<file path="config.mk">
export PLATFORM = ihp-sg13g2
export DESIGN_NAME = parking_lane_counter
export DESIGN_NICKNAME = d
export VERILOG_FILES = /design/src/rtl/parking_lane_counter.sv
export SDC_FILE = /design/constraint.sdc
export NUM_CORES = 1
export LEC_CHECK = 0
export BUFFER_PORTS_ARGS = -buffer_cell sg13g2_buf_2
export CAP_MARGIN = 25
export CORE_MARGIN = 17
export CORE_UTILIZATION = 55
export CTS_BUF_LIST = sg13g2_buf_4
export CTS_CLUSTER_DIAMETER = 200
export DETAILED_ROUTE_END_ITERATION = 10
export MAX_ROUTING_LAYER = Metal4
export PLACE_DENSITY_LB_ADDON = 0.05
export SLEW_MARGIN = 25
export SYNTH_ARGS = -nofsm -noshare
export SYNTH_HDL_FRONTEND = slang
export SYNTH_SLANG_ARGS = --single-unit
</file>
<file path="constraint.sdc">
create_clock -name clk -period 2 [get_ports clk]
set_input_delay 0.4 -clock clk [delete_from_list [all_inputs] [get_ports clk]]
set_output_delay 0.4 -clock clk [all_outputs]
set_load 0.02 [all_outputs]
</file>
<file path="src/rtl/parking_lane_counter.sv">
// parking_lane_counter: per-lane beam-pair FSMs recognise complete entry and
// exit passes. A shared saturating occupancy counter sums every lane's events
// each cycle and produces full/empty plus a sticky error flag.
module parking_lane_counter #(
  parameter  int LANES    = 2,
  parameter  int CAPACITY = 15,
  localparam int CW       = $clog2(CAPACITY + 1)
) (
  input  logic             clk,
  input  logic             reset,
  input  logic [LANES-1:0] a,
  input  logic [LANES-1:0] b,
  input  logic             clr_err,
  output logic [LANES-1:0] entry,
  output logic [LANES-1:0] exit,
  output logic [LANES-1:0] lane_err,
  output logic [CW-1:0]    count,
  output logic             full,
  output logic             empty,
  output logic             err
);

  typedef enum logic [2:0] {
    IDLE = 3'd0,
    EN1  = 3'd1,
    EN2  = 3'd2,
    EN3  = 3'd3,
    EX1  = 3'd4,
    EX2  = 3'd5,
    EX3  = 3'd6,
    WAIT = 3'd7
  } lane_state_e;

  localparam int TW = CW + 4;
  localparam logic signed [TW-1:0] CAP_S = TW'(CAPACITY);

  lane_state_e      state_q [LANES];
  lane_state_e      state_d [LANES];
  logic [LANES-1:0] entry_q, entry_d;
  logic [LANES-1:0] exit_q, exit_d;
  logic [LANES-1:0] lerr_q, lerr_d;
  logic [CW-1:0]    count_q, count_d;
  logic             err_q, err_d;

  // Number of set bits in a lane vector (at most 8 lanes, so 4 bits suffice).
  function automatic logic [3:0] popcount(input logic [LANES-1:0] v);
    logic [3:0] n;
    n = '0;
    for (int i = 0; i < LANES; i++) n = n + {3'b000, v[i]};
    return n;
  endfunction

  // Clamp a signed occupancy candidate into 0..CAPACITY; MSB of result flags a clamp.
  function automatic logic [CW:0] sat_count(input logic signed [TW-1:0] t);
    if (t > CAP_S)
      return {1'b1, CAP_S[CW-1:0]};
    else if (t < 0)
      return {1'b1, {CW{1'b0}}};
    else
      return {1'b0, t[CW-1:0]};
  endfunction

  // Lane FSM next state and one-cycle event pulses.
  always_comb begin
    entry_d = '0;
    exit_d  = '0;
    lerr_d  = '0;
    for (int i = 0; i < LANES; i++) begin
      logic [1:0] code;
      code       = {a[i], b[i]};
      state_d[i] = state_q[i];
      unique case (state_q[i])
        IDLE: begin
          case (code)
            2'b01:   state_d[i] = EN1;
            2'b10:   state_d[i] = EX1;
            2'b11:   begin state_d[i] = WAIT; lerr_d[i] = 1'b1; end
            default: state_d[i] = IDLE;
          endcase
        end
        EN1: begin
          case (code)
            2'b01:   state_d[i] = EN1;
            2'b11:   state_d[i] = EN2;
            2'b00:   state_d[i] = IDLE;
            default: begin state_d[i] = WAIT; lerr_d[i] = 1'b1; end
          endcase
        end
        EN2: begin
          case (code)
            2'b11:   state_d[i] = EN2;
            2'b10:   state_d[i] = EN3;
            2'b01:   state_d[i] = EN1;
            default: begin state_d[i] = IDLE; lerr_d[i] = 1'b1; end
          endcase
        end
        EN3: begin
          case (code)
            2'b10:   state_d[i] = EN3;
            2'b00:   begin state_d[i] = IDLE; entry_d[i] = 1'b1; end
            2'b11:   state_d[i] = EN2;
            default: begin state_d[i] = WAIT; lerr_d[i] = 1'b1; end
          endcase
        end
        EX1: begin
          case (code)
            2'b10:   state_d[i] = EX1;
            2'b11:   state_d[i] = EX2;
            2'b00:   state_d[i] = IDLE;
            default: begin state_d[i] = WAIT; lerr_d[i] = 1'b1; end
          endcase
        end
        EX2: begin
          case (code)
            2'b11:   state_d[i] = EX2;
            2'b01:   state_d[i] = EX3;
            2'b10:   state_d[i] = EX1;
            default: begin state_d[i] = IDLE; lerr_d[i] = 1'b1; end
          endcase
        end
        EX3: begin
          case (code)
            2'b01:   state_d[i] = EX3;
            2'b00:   begin state_d[i] = IDLE; exit_d[i] = 1'b1; end
            2'b11:   state_d[i] = EX2;
            default: begin state_d[i] = WAIT; lerr_d[i] = 1'b1; end
          endcase
        end
        default: begin
          if (code == 2'b00) state_d[i] = IDLE;
        end
      endcase
    end
  end

  // Occupancy update from this edge's events, with saturation and sticky error.
  always_comb begin
    logic signed [TW-1:0] t;
    logic [CW:0]          sat;
    t = $signed({4'b0000, count_q})
      + $signed({{CW{1'b0}}, popcount(entry_d)})
      - $signed({{CW{1'b0}}, popcount(exit_d)});
    sat     = sat_count(t);
    count_d = sat[CW-1:0];
    if (sat[CW] || (|lerr_d))
      err_d = 1'b1;
    else if (clr_err)
      err_d = 1'b0;
    else
      err_d = err_q;
  end

  // State, pulse and counter registers with asynchronous clear.
  always_ff @(posedge clk or posedge reset) begin
    if (reset) begin
      for (int i = 0; i < LANES; i++) state_q[i] <= IDLE;
      entry_q <= '0;
      exit_q  <= '0;
      lerr_q  <= '0;
      count_q <= '0;
      err_q   <= 1'b0;
    end else begin
      for (int i = 0; i < LANES; i++) state_q[i] <= state_d[i];
      entry_q <= entry_d;
      exit_q  <= exit_d;
      lerr_q  <= lerr_d;
      count_q <= count_d;
      err_q   <= err_d;
    end
  end

  assign entry    = entry_q;
  assign exit     = exit_q;
  assign lane_err = lerr_q;
  assign count    = count_q;
  assign err      = err_q;
  assign full     = (count_q == CAP_S[CW-1:0]);
  assign empty    = (count_q == '0);

endmodule

</file>
* Word level (Yosys, flattened, before mapping)
Index checks and enable logic that the tools add are counted.
Cells by class: add/sub/neg operators 4, order comparisons 2, equality and inequality tests 19, multiplexer cells 38, reductions and logical operators 22
Operator list (number):
- case mux 3 bit (3 select lines) | 12
- case mux 3 bit (7 select lines) | 2
- == test 3 bit, second input constant | 6
- OR reduction 3 bit | 6
- 2-to-1 mux 1 bit | 16
- nonzero test 8 bit | 2
- OR reduction 2 bit | 7
- == test 3 x 2 -> 1 bit, second input constant | 4
- case mux 2 bit (3 select lines) | 2
- 2-to-1 mux 5 bit | 2
- == test 2 bit, second input constant | 4
- case mux 1 bit (4 select lines) | 2
- == test 3 x 1 -> 1 bit, second input constant | 2
- > comparator 6 x 5 -> 1 bit, second input constant | 1
- logical NOT 3 bit | 2
- < comparator 6 x 1 -> 1 bit, second input constant | 1
- 2-to-1 mux 3 bit | 2
- subtractor 5 x 2 -> 6 bit | 1
- adder 4 x 2 -> 5 bit | 1
- adder 1 x 1 -> 2 bit | 2
- == test 2 x 1 -> 1 bit, second input constant | 2
- == test 4 bit, second input constant | 1
- logical NOT 2 bit | 2
- logical NOT 4 bit | 1
- 2 further kinds | 2
Storage, ports and cells: register bits 17, logic and storage cells 92

* Logic depth before layout (Yosys ltp)
Gate-level depths: netlist (run 1).
depth after elaboration 11, gate-level depth with buffers 8, mapped depth without buffers 7

* Worst setup path after synthesis (run 1)
No wires, ideal clock.
path kind input-to-reg, from in b[1], to reg count_q[2], in the netlist count[2], path slack 0.382 ns, path buffers 1, data arrival time 1.499 ns, required time 1.881 ns, setup time 0.119 ns, stages on the path 7, cells stage by stage buf_4 -> nor2_2 -> nand3_1 -> xnor2_1 -> a221oi_1 -> mux2_2 -> a21o_1
Between the ends: word-level cells in the longest chain between the ends 9, elaborated cells between the ends (all ways) 12
Ends and longest elaborated chain:
- from (decl) | line 12 | input logic [LANES-1:0] b,
- logical NOT 2 bit (*) | line 98, 122
- 2-to-1 mux 1 bit (*) | line 98, 122
- 2-to-1 mux 1 bit | line 72 | unique case (state_q[i])
- adder 1 x 1 -> 2 bit | line 49 | for (int i = 0; i < LANES; i++) n = n + {3'b000, v[i]};
- adder 4 x 2 -> 5 bit | line 141 | + $signed({{CW{1'b0}}, popcount(entry_d)})
- subtractor 5 x 2 -> 6 bit (*) | line 142 | - $signed({{CW{1'b0}}, popcount(exit_d)});
- < comparator 6 x 1 -> 1 bit | line 57 | else if (t < 0)
- 2-to-1 mux 5 bit | line 57
- 2-to-1 mux 5 bit (*) | line 55 | if (t > CAP_S)
- named net count_d[2] | line 42 | logic [CW-1:0] count_q, count_d;
- to (signal assigned) | line 167 | count_q <= count_d;
- to (decl) | line 42
The timed path passes the listed nets; every way through them passes the cells marked *. A chain may end at the register's enable or synchronous reset.

* Worst setup path in the final report (run 1)
from in a[0], to reg count_q[2], in the netlist count[2]
Between the ends: elaborated cells between the ends (all ways) 12
RTL lines:
- from (decl) | line 11 | input logic [LANES-1:0] a,
- logical NOT 2 bit (*) | line 122 | case (code)
- 2-to-1 mux 1 bit (*) | line 122
- 2-to-1 mux 1 bit (*) | line 72
- named net exit_d[0] | line 40 | logic [LANES-1:0] exit_q, exit_d;
- adder 1 x 1 -> 2 bit (*) | line 49
- subtractor 5 x 2 -> 6 bit (*) | line 142
- < comparator 6 x 1 -> 1 bit | line 57
- 2-to-1 mux 5 bit | line 57
- 2-to-1 mux 5 bit (*) | line 55
- named net count_d[2] | line 42
Marks and branches as above.

==> run_results.csv, run 1 <==
group,metric,value,unit
cts,cts.sinks,17,
yosys,synth_nets,167,
timing,period_needed,1.69,ns
min_path,hp-start,"err$_DFFE_PP0P_",
floorplanning,start_util,0.583,
drt,drc,0,
drt,wl_per_cell,21.2,um
grt,grt_pass1_wl,6620,um
cells_and_area,final_cell_area,0.00245,mm2
worst_setup_path,required,2.08,ns
yosys,netlist_area,0.00222,mm2
cells_and_area,drive_gt1_frac,0.174,
worst_setup_path,critPathLaunchType,"input pin",
worst_setup_path,arrival,1.77,ns
pwr,p_leak,96.6,nW
grt,gr-total-overflow,0,
run,drv_cap,0,
cts,h-tree-depth,2,
worst_setup_path,crit_path_cell_trace,"buf_2 -> nor2b_2 -> nand3_1 -> inv_2 -> xnor2_1 -> a221oi_1 -> mux2_2 -> a21o_1",
timing,finalHoldViolCount,0,
drt,dr.pass1.iters,4,
drt,ant_nets,0,
grt,grt_max_degree,9,
timing,finalCritPeriodShare,0.844,
pwr,ir_drop,0.00407,V
cts,ctsHoldBuffers,0,
floorplanning,nWellTaps,0,
worst_setup_path,crit_start,"a[0]",
cts,post_cts_resized,0,
timing,worstMarginPinSlew,0.392,ns
yosys,synthTopCellsByArea,"dfrbpq_1 (38%), o21ai_1 (8.6%), nor2_1 (4.6%)",
floorplanning,die_area,0.00951,mm2
floorplanning,core_area,0.00380,mm2
worst_setup_path,slowest_stage,"a221oi_1",
place,dp_hpwl,3160,um
yosys,yosys_most_used_dff,"dfrbpq_1",
cells_and_area,num-fill-cells,202,
worst_setup_path,critPathTopFamily,"compound AO/OA/AOI/OAI gates",
timing,drv_fanout,0,
floorplanning,rows,16,
worst_setup_path,timing.rr.start,"state_q[2]$_DFFE_PP0P_",
yosys,synth_most_common_cell,"o21ai_1",
yosys,ys_top_cells_by_count,"o21ai_1 (21), dfrbpq_1 (17), inv_1 (14), nor2_1 (14)",
yosys,synth_seq_cells,17,
drt,wl,4040,um
yosys,ys_seq_area_frac,0.375,
cells_and_area,seqCellArea,833,um2
cells_and_area,multi_input_area,0.00119,mm2
cells_and_area,num-nets-final,196,
yosys,synth_cells,160,
drt,drt-vias-per-instance,6.10,
timing,setup_violations,0,
place,port_buffers,19,
drt,vias,1159,
grt,antenna_found_initial,0,
yosys,synth.top_cell.area_share,0.375,
grt,first_global_vias,1095,
timing,slew_headroom,0.844,
cts,cts.clk_slew.worst_paths,0.04,ns
timing,fin_worst_skew,0.00812,ns
worst_setup_path,crit_path_max_incr_delay,0.38,ns
timing,fmaxAchievable,592,MHz
grt,grt_usage,0.0889,
floorplanning,fp.dieW,97.5,um
cts,cts_setup_buffers,0,
yosys,synth_area_per_cell,13.9,um2
timing,maxSlewViolCount,0,
cts,clk_path_buf_depth,2,
min_path,hp-class,"flip-flop to flip-flop",
worst_setup_path,crit_buf_inv,2,
place,placed_area,0.00236,mm2
floorplanning,die_h,97.5,um
outcome,outcome,"finished clean",
worst_setup_path,crit_type,"input pin to flip-flop",
place,gp_congestion,0.556,
worst_setup_path,critPathMaxFanout,7,
cts,clk_latency,0.19,ns
cells_and_area,area_growth,10.3,%
cells_and_area,fin_util,0.644,
worst_setup_path,end_kind,"flip-flop",
cts,numCtsBuffers,5,
yosys,yosys.area.top_type,"dfrbpq_1",
cts,cts_root_buf,"buf_4",
yosys,synth.distinct_cells,32,
cts,cts_tree,"done",
yosys,yosys_warnings,1,
cells_and_area,insertedDiodeCount,0,
timing,rsz0062_at_grt,"false",
pwr,powerDensity,523,mW/mm2
timing,totalNegativeSetupSlack,0,ns
floorplanning,io_pins,20,
worst_setup_path,rrSetupSlack,0.32,ns
drt,dr.first_iter.drc_count,181,
cells by family (layout without fill, tap and decap cells):
logic type                count (synthesis)  count (layout)  synth area share
AOI/OAI and AO/OA                        44              44             0.199
and+or+nand+nor                          69              69             0.287
muxes                                     2               2            0.0172
DFF                                      17              17             0.375
buffers and inverters                    23              53            0.0883
xor gates and xnor gates                  5               5            0.0327
worst paths after layout:
path | endpoint | cells past startpoint
worst min register to register | err$_DFFE_PP0P_ | 2
min in group asynchronous | state_q[4]$_DFFE_PP0P_ | 2
worst max register to register | count[2]$_DFF_PP0_ | 6
max in group asynchronous | state_q[1]$_DFFE_PP0P_ | 3
worst min-delay path | err$_DFFE_PP0P_ | 2
worst max-delay path | count[2]$_DFF_PP0_ | 8
metal layers:
layer	wire, um	share of wire	track usage	vias up
Metal1	-	-	-	622
Metal2	2230	0.55	0.181	507
Metal3	1690	0.42	0.0867	30
Metal4	113	0.028	0	0
Metal5	0	0	-	-
flip-flops by register name, summed over array words and instances, names as in the netlist:
register and cells:
lane_err 2, count 4, entry 2, exit 2
state_q 6, err 1
where the power goes:
part,switching [mW],internal [mW],total (mW)
logic,0.278,0.192,0.470
clock network,0.0835,0.0963,0.180
registers,0.0473,0.583,0.630
total,0.408,0.871,1.28
cell type report:
cell class,count,share of cell area
Clock buffer,5,0.0297
Inverter,15,0.0341
Multi-Input combinational cell,120,0.486
Timing Repair Buffer,30,0.103
Clock inverter,3,0.00667
Sequential cell,17,0.340
per-stage QoR:
step | setup slack, ns | hold slack (ns) | total power [mW] | cells
CTS | 0.329 | 0.366 | 1.28 | 190
global route | 0.140 | 0.387 | 1.36 | 190
global placement | 0.249 | 0.337 | 1.09 | 182
detailed placement | 0.133 | 0.348 | 1.10 | 182
finish | 0.312 | 0.362 | 1.28 | 190
floorplan | 0.382 | 0.345 | 0.988 | 160
worst reg2reg max path: cells and delay by family (launching register included):
family | cells | stage delay, ns
AOI/OAI and AO/OA | 2 | 0.49
xor gates and xnor gates | 1 | 0.20
buffers and inverters | 1 | 0.17
DFF | 1 | 0.18
muxes | 1 | 0.27
and+or+nand+nor | 1 | 0.26
cell usage in the layout, fill, tap and decap left out:
| cell | n |
|---|---|
| and4_2 | 1 |
| xor2_1 | 2 |
| nor2_2 | 3 |
| nand4_1 | 3 |
| or2_1 | 2 |
| or3_1 | 1 |
| nor2_1 | 14 |
| nand3_1 | 10 |
| and3_1 | 1 |
| dfrbpq_1 | 17 |
| nor3_1 | 4 |
| a21o_1 | 7 |
| nand2_1 | 10 |
| buf_2 | 19 |
| nor2b_2 | 3 |
| buf_4 | 5 |
| buf_1 | 11 |
| mux2_1 | 1 |
| a21oi_1 | 10 |
| nand3b_1 | 4 |
| mux2_2 | 1 |
| nand2b_1 | 5 |
| o21ai_1 | 21 |
| nor2b_1 | 5 |
| nor4_1 | 2 |
| inv_1 | 17 |
| a22oi_1 | 4 |
| a221oi_1 | 2 |
| xnor2_1 | 3 |
| and2_1 | 1 |
| inv_2 | 1 |
Note: power is estimated with default switching activity, not from simulation.
==> run 2, diff against run 1 <==
--- a/config.mk
+++ b/config.mk
@@ -8,7 +8,7 @@
 export BUFFER_PORTS_ARGS = -buffer_cell sg13g2_buf_2
 export CAP_MARGIN = 25
 export CORE_MARGIN = 17
-export CORE_UTILIZATION = 55
+export CORE_UTILIZATION = 53
 export CTS_BUF_LIST = sg13g2_buf_4
 export CTS_CLUSTER_DIAMETER = 200
 export DETAILED_ROUTE_END_ITERATION = 10
==> constraint.sdc (replaced) <==
create_clock -name clk -period 1.44 [get_ports clk]
set_input_delay 0.288 -clock clk [delete_from_list [all_inputs] [get_ports clk]]
set_output_delay 0.288 -clock clk [all_outputs]
set_load 0.02 [all_outputs]
==> run 2 against run 1 <==
Net effect:
- sequential share of layout area down 2.3 points
- combinational power up 49%
- global-route usage down 0.29 points
- critical path depth down 1
- count of clock-buffer cells in the layout unchanged
- first-iteration DRC count down 47%
- via count up 11%
- total power up 42%
- sequential power up 37%
- highest routed layer unchanged
- sequential cell count unchanged
- core utilization up 3.1 points
- largest power group unchanged
==> run_results.csv, run 2 (same netlist as run 1, synthesis figures left out) <==
group,metric,value,unit
timing,fmaxAchievable,757,MHz
place,place_ws,-0.0397,ns
timing,worst_slack,0.119,ns
cts,cts.sinks,17,
worst_setup_path,crit_type,"flip-flop to flip-flop",
floorplanning,rows,16,
timing,maxSlewViolCount,0,
worst_setup_path,crit_start,"state_q[1]$_DFFE_PP0P_",
cells_and_area,fin_cells,214,
worst_setup_path,critPathMaxFanout,4,
cts,cts_root_buf,"buf_4",
timing,whs,0.350,ns
drt,wl_per_cell,18.7,um
cts,ctsHoldBuffers,0,
grt,first_global_vias,1181,
outcome,outcome,"finished clean",
timing,worstMarginPinSlew,0.274,ns
timing,totalNegativeSetupSlack,0,ns
worst_setup_path,crit_end,"count[2]$_DFF_PP0_",
floorplanning,io_pins,20,
timing,period_needed,1.32,ns
cts,h-tree-depth,2,
cts,cts_tree,"done",
cts,cts.clk_slew.worst_paths,0.04,ns
drt,vias,1284,
timing,fin_worst_skew,0.00447,ns
floorplanning,fp.dieW,98.7,um
cells_and_area,num-nets-final,220,
cells_and_area,insertedDiodeCount,0,
cts,post_cts_resized,0,
grt,grt_pass1_wl,6600,um
cts,numCtsBuffers,5,
worst_setup_path,arrival,1.40,ns
drt,dr.pass1.iters,4,
drt,ant_nets,0,
worst_setup_path,critPathLaunchType,"flip-flop",
worst_setup_path,end_kind,"flip-flop",
min_path,hp-class,"flip-flop to flip-flop",
pwr,powerDensity,691,mW/mm2
timing,rsz0062_at_grt,"false",
drt,drc,0,
grt,antenna_found_initial,0,
grt,grt_max_degree,9,
cts,clk_latency,0.19,ns
timing,slew_headroom,0.891,
cells_and_area,num-fill-cells,219,
worst_setup_path,rrSetupSlack,0.12,ns
worst_setup_path,timing.rr.start,"state_q[1]$_DFFE_PP0P_",
pwr,ir_drop,0.00572,V
worst_setup_path,reg2reg_depth,7,
cells_and_area,area_growth,18.2,%
drt,dr.first_iter.drc_count,96,
place,placedCellCount,205,
place,port_buffers,19,
cells_and_area,drive_gt1_frac,0.159,
grt,grt_usage,0.0860,
cells_and_area,final_cell_mix,"buf_1 (34), o21ai_1 (21), buf_2 (20)",
cells_and_area,largest_register,"state_q",
floorplanning,nWellTaps,0,
pwr,p_leak,90.2,nW
cts,clk_path_buf_depth,2,
worst_setup_path,r2r_end,"count[2]$_DFF_PP0_",
cells_and_area,fin_util,0.674,
drt,wl,4010,um
timing,finalHoldViolCount,0,
floorplanning,die_h,98.7,um
worst_setup_path,required,1.52,ns
place,dp_hpwl,3240,um
floorplanning,core_area,0.00389,mm2
cells_and_area,final_cell_area,0.00262,mm2
floorplanning,start_util,0.570,
cells_and_area,largest_reg_flops,6,
cells_and_area,final_common_cell,"buf_1",
run,drv_cap,0,
floorplanning,die_area,0.00974,mm2
timing,drv_fanout,0,
grt,gr-total-overflow,0,
pwr,power.total,1.81,mW
timing,setup_violations,0,
timing,finalCritPeriodShare,0.917,
place,placed_area,0.00253,mm2
drt,drt-vias-per-instance,6.00,
place,gp_congestion,0.544,
-- run 2: critical path, cell delays in order, from the launching register on --
cell and delay, ns:
dfrbpq_1 0.20, nor2b_2 0.13, nand3_1 0.17, a21o_1 0.16, a221oi_1 0.14, buf_2 0.12, mux2_2 0.18, a21o_1 0.11
-- run 2: how the worst min path moves through the flow --
stage,from,endpoint,cells after the start
2_1_floorplan,state_q[5]$_DFFE_PP0P_,exit[0]$_DFF_PP0_,2
4_1_cts,err$_DFFE_PP0P_,err$_DFFE_PP0P_,2
3_5_place_dp,err$_DFFE_PP0P_,err$_DFFE_PP0P_,2
6_report,err$_DFFE_PP0P_,err$_DFFE_PP0P_,2
5_1_grt,a[0],state_q[5]$_DFFE_PP0P_,4
3_3_place_gp,err$_DFFE_PP0P_,err$_DFFE_PP0P_,2
-- run 2: per-layer routing --
layer | GRT usage | vias to the layer above | share of wire | wire length, um
Metal1 | - | 673 | - | -
Metal2 | 0.167 | 563 | 0.51 | 2060
Metal3 | 0.0901 | 48 | 0.43 | 1720
Metal4 | 0 | 0 | 0.057 | 228
Metal5 | - | - | 0 | 0
-- run 2: layout make-up --
| type | count | area (um2) | area share |
|---|---|---|---|
| clock buffers | 5 | 72.6 | 0.0277 |
| clock inverters | 3 | 16.3 | 0.00622 |
| inverters | 15 | 83.5 | 0.0318 |
| multi-input cells | 120 | 1190 | 0.454 |
| flip-flops and latches | 17 | 833 | 0.317 |
| repair buffers | 54 | 428 | 0.163 |
-- run 2: where the power goes --
part           switching, mW  internal [mW]
Clock                  0.116          0.134
Sequential            0.0548          0.809
Combinational          0.404          0.294
-- run 2: timing repair --
action,CTS,global route
setup endpoints to repair,0,3
setup buffers,0,1
hold endpoints to repair,0,0
==> run 3, diff against run 2 <==
--- a/config.mk
+++ b/config.mk
@@ -7,14 +7,16 @@
 export LEC_CHECK = 0
 export BUFFER_PORTS_ARGS = -buffer_cell sg13g2_buf_2
 export CAP_MARGIN = 25
+export CELL_PAD_IN_SITES_DETAIL_PLACEMENT = 0
+export CELL_PAD_IN_SITES_GLOBAL_PLACEMENT = 2
 export CORE_MARGIN = 17
-export CORE_UTILIZATION = 53
+export CORE_UTILIZATION = 33
 export CTS_BUF_LIST = sg13g2_buf_4
 export CTS_CLUSTER_DIAMETER = 200
 export DETAILED_ROUTE_END_ITERATION = 10
 export MAX_ROUTING_LAYER = Metal4
 export PLACE_DENSITY_LB_ADDON = 0.05
-export SLEW_MARGIN = 25
+export SLEW_MARGIN = 20
 export SYNTH_ARGS = -nofsm -noshare
 export SYNTH_HDL_FRONTEND = slang
 export SYNTH_SLANG_ARGS = --single-unit
==> run 3 against run 2 <==
Net effect:
- sequential power about the same
- clock power decreased by 2%
- combinational power increased by 2%
- total power increased by 0.40%
- largest cell class unchanged
- die area increased by 38%
- largest power group unchanged
- critical path type unchanged
- global-route usage decreased by 2.4 points
- first-iteration DRC count decreased by 26%
==> run_results.csv, run 3 (same netlist as run 1, synthesis figures left out) <==
group,metric,value,unit
timing,rsz0062_at_grt,"false",
cells_and_area,final_common_cell,"buf_1",
pwr,p_sw_frac,0.315,
floorplanning,die_h,116,um
worst_setup_path,crit_type,"flip-flop to flip-flop",
drt,dr.first_iter.drc_count,71,
floorplanning,start_util,0.343,
timing,worstMarginPinSlew,0.235,ns
drt,wl,4260,um
grt,gr-total-overflow,0,
timing,drv_fanout,0,
min_path,hp-class,"input pin to flip-flop",
timing,setup_violations,0,
floorplanning,rows,21,
drt,dr_wl_metal3,1880,um
pwr,switchingPower,0.572,mW
cells_and_area,final_cell_area,0.00262,mm2
worst_setup_path,required,1.51,ns
drt,drt-vias-per-instance,5.82,
cells_and_area,area_growth,18.1,%
cts,cts.clk_slew.worst_paths,0.04,ns
worst_setup_path,crit_path_max_incr_delay,0.20,ns
pwr,p_leak,247,nW
cts,cts.sinks,17,
floorplanning,die_area,0.0135,mm2
drt,vias,1227,
cells_and_area,insertedDiodeCount,0,
pwr,powerDensity,695,mW/mm2
cts,cts_root_buf,"buf_4",
drt,metal2Wirelength,2330,um
grt,grt_pass1_wl,6760,um
timing,finalHoldViolCount,0,
outcome,outcome,"finished clean",
cts,numCtsBuffers,5,
cts,cts_tree,"done",
place,port_buffers,19,
place,gp_congestion,0.585,
floorplanning,core_area,0.00648,mm2
timing,period_needed,1.30,ns
timing,maxSlewViolCount,0,
pwr,seqPwrFrac,0.475,
worst_setup_path,critPathMaxFanout,5,
timing,slew_headroom,0.906,
pwr,ir_drop,0.00460,V
cells_and_area,fin_util,0.404,
grt,antenna_found_initial,0,
cells_and_area,num-nets-final,217,
cells_and_area,final_cell_mix,"buf_1 (29), o21ai_1 (21), buf_2 (20)",
pwr,pwr-share-clk,0.134,
worst_setup_path,end_kind,"flip-flop",
place,placed_area,0.00250,mm2
timing,fin_worst_skew,0.00511,ns
drt,ant_nets,0,
timing,fmaxAchievable,771,MHz
cts,h-tree-depth,2,
cts,clk_latency,0.18,ns
cells_and_area,drive_gt1_frac,0.180,
timing,finalCritPeriodShare,0.901,
drt,dr.pass1.iters,4,
drt,wl_per_cell,20.2,um
floorplanning,io_pins,20,
cts,clk_path_buf_depth,2,
worst_setup_path,crit_path_cell_trace,"nand3b_1 -> o21ai_1 -> nor2b_2 -> a221oi_1 -> buf_2 -> mux2_2 -> a21o_1",
grt,grt_usage,0.0617,
drt,wl_metal4,43,um
cells_and_area,largest_register,"state_q",
worst_setup_path,arrival,1.37,ns
grt,first_global_vias,1218,
pwr,p_int,1.25,mW
cells_and_area,largest_reg_flops,6,
grt,grt_max_degree,9,
place,dp_hpwl,3430,um
floorplanning,fp.dieW,116,um
worst_setup_path,critPathLaunchType,"flip-flop",
drt,drc,0,
floorplanning,nWellTaps,0,
worst_setup_path,slowest_stage,"dfrbpq_2",
run,drv_cap,0,
pwr,comb_power_share,0.391,
run 3: repair_timing:
| action | 4_1_cts | 5_1_grt |
|---|---|---|
| setup endpoints to repair | 0 | 2 |
| setup buffers | 0 | 3 |
| hold buffers | 0 | 0 |
| gates resized for setup | 0 | 2 |
run 3: metal layers:
layer	up-vias	global-route usage	part of all wire
Metal5	-	-	0
Metal4	0	0	0.010
Metal3	16	0.0710	0.44
Metal2	551	0.111	0.55
Metal1	660	-	-
run 3: power by group through the flow:
stage	registers, mW	clock network, mW	logic [mW]
2_1_floorplan	0.911	0	0.466
3_3_place_gp	0.868	0	0.706
3_5_place_dp	0.868	0	0.708
4_1_cts	0.862	0.253	0.711
5_1_grt	0.876	0.270	0.793
6_report	0.863	0.244	0.712
run 3: metrics by stage:
step	TNS, ns	worst slack, ns	power (mW)	hold WS, ns	std cells
3_3_place_gp	-0.00789	-0.00789	1.57	0.340	200
4_1_cts	0	0.0770	1.83	0.300	208
3_5_place_dp	-0.0423	-0.0386	1.58	0.336	200
6_report	0	0.142	1.82	0.305	211
2_1_floorplan	-0.0342	-0.0342	1.38	0.347	160
5_1_grt	0	0.00476	1.94	0.309	211
run 3: final timing paths:
kind	from	endpoint	slack, ns	depth (start not counted)
setup / recovery	state_q[3]$_DFFE_PP0P_	count[2]$_DFF_PP0_	0.14	7
hold / removal	b[0]	state_q[5]$_DFFE_PP0P_	0.30	3
setup reg to reg	state_q[3]$_DFFE_PP0P_	count[2]$_DFF_PP0_	0.14	7
hold reg to reg	err$_DFFE_PP0P_	err$_DFFE_PP0P_	0.34	2
max in group asynchronous	reset	state_q[2]$_DFFE_PP0P_	0.82	3
min in group asynchronous	reset	entry[1]$_DFF_PP0_	0.32	2
run 3: worst max-delay path, delay by kind of cell (launching register included):
kind / cells / cell delay (ns)
simple gates: 2 / 0.23
buf+inv: 1 / 0.14
mux: 1 / 0.19
compound gates: 3 / 0.43
flops: 1 / 0.20
run 3: cell type report:
cell class / count / area [um2]
Multi-Input combinational cell: 120 / 1190
Clock inverter: 3 / 16.3
Sequential cell: 17 / 836
Timing Repair Buffer: 51 / 421
Fill cell: 442 / 3860
Clock buffer: 5 / 72.6
Inverter: 15 / 83.5
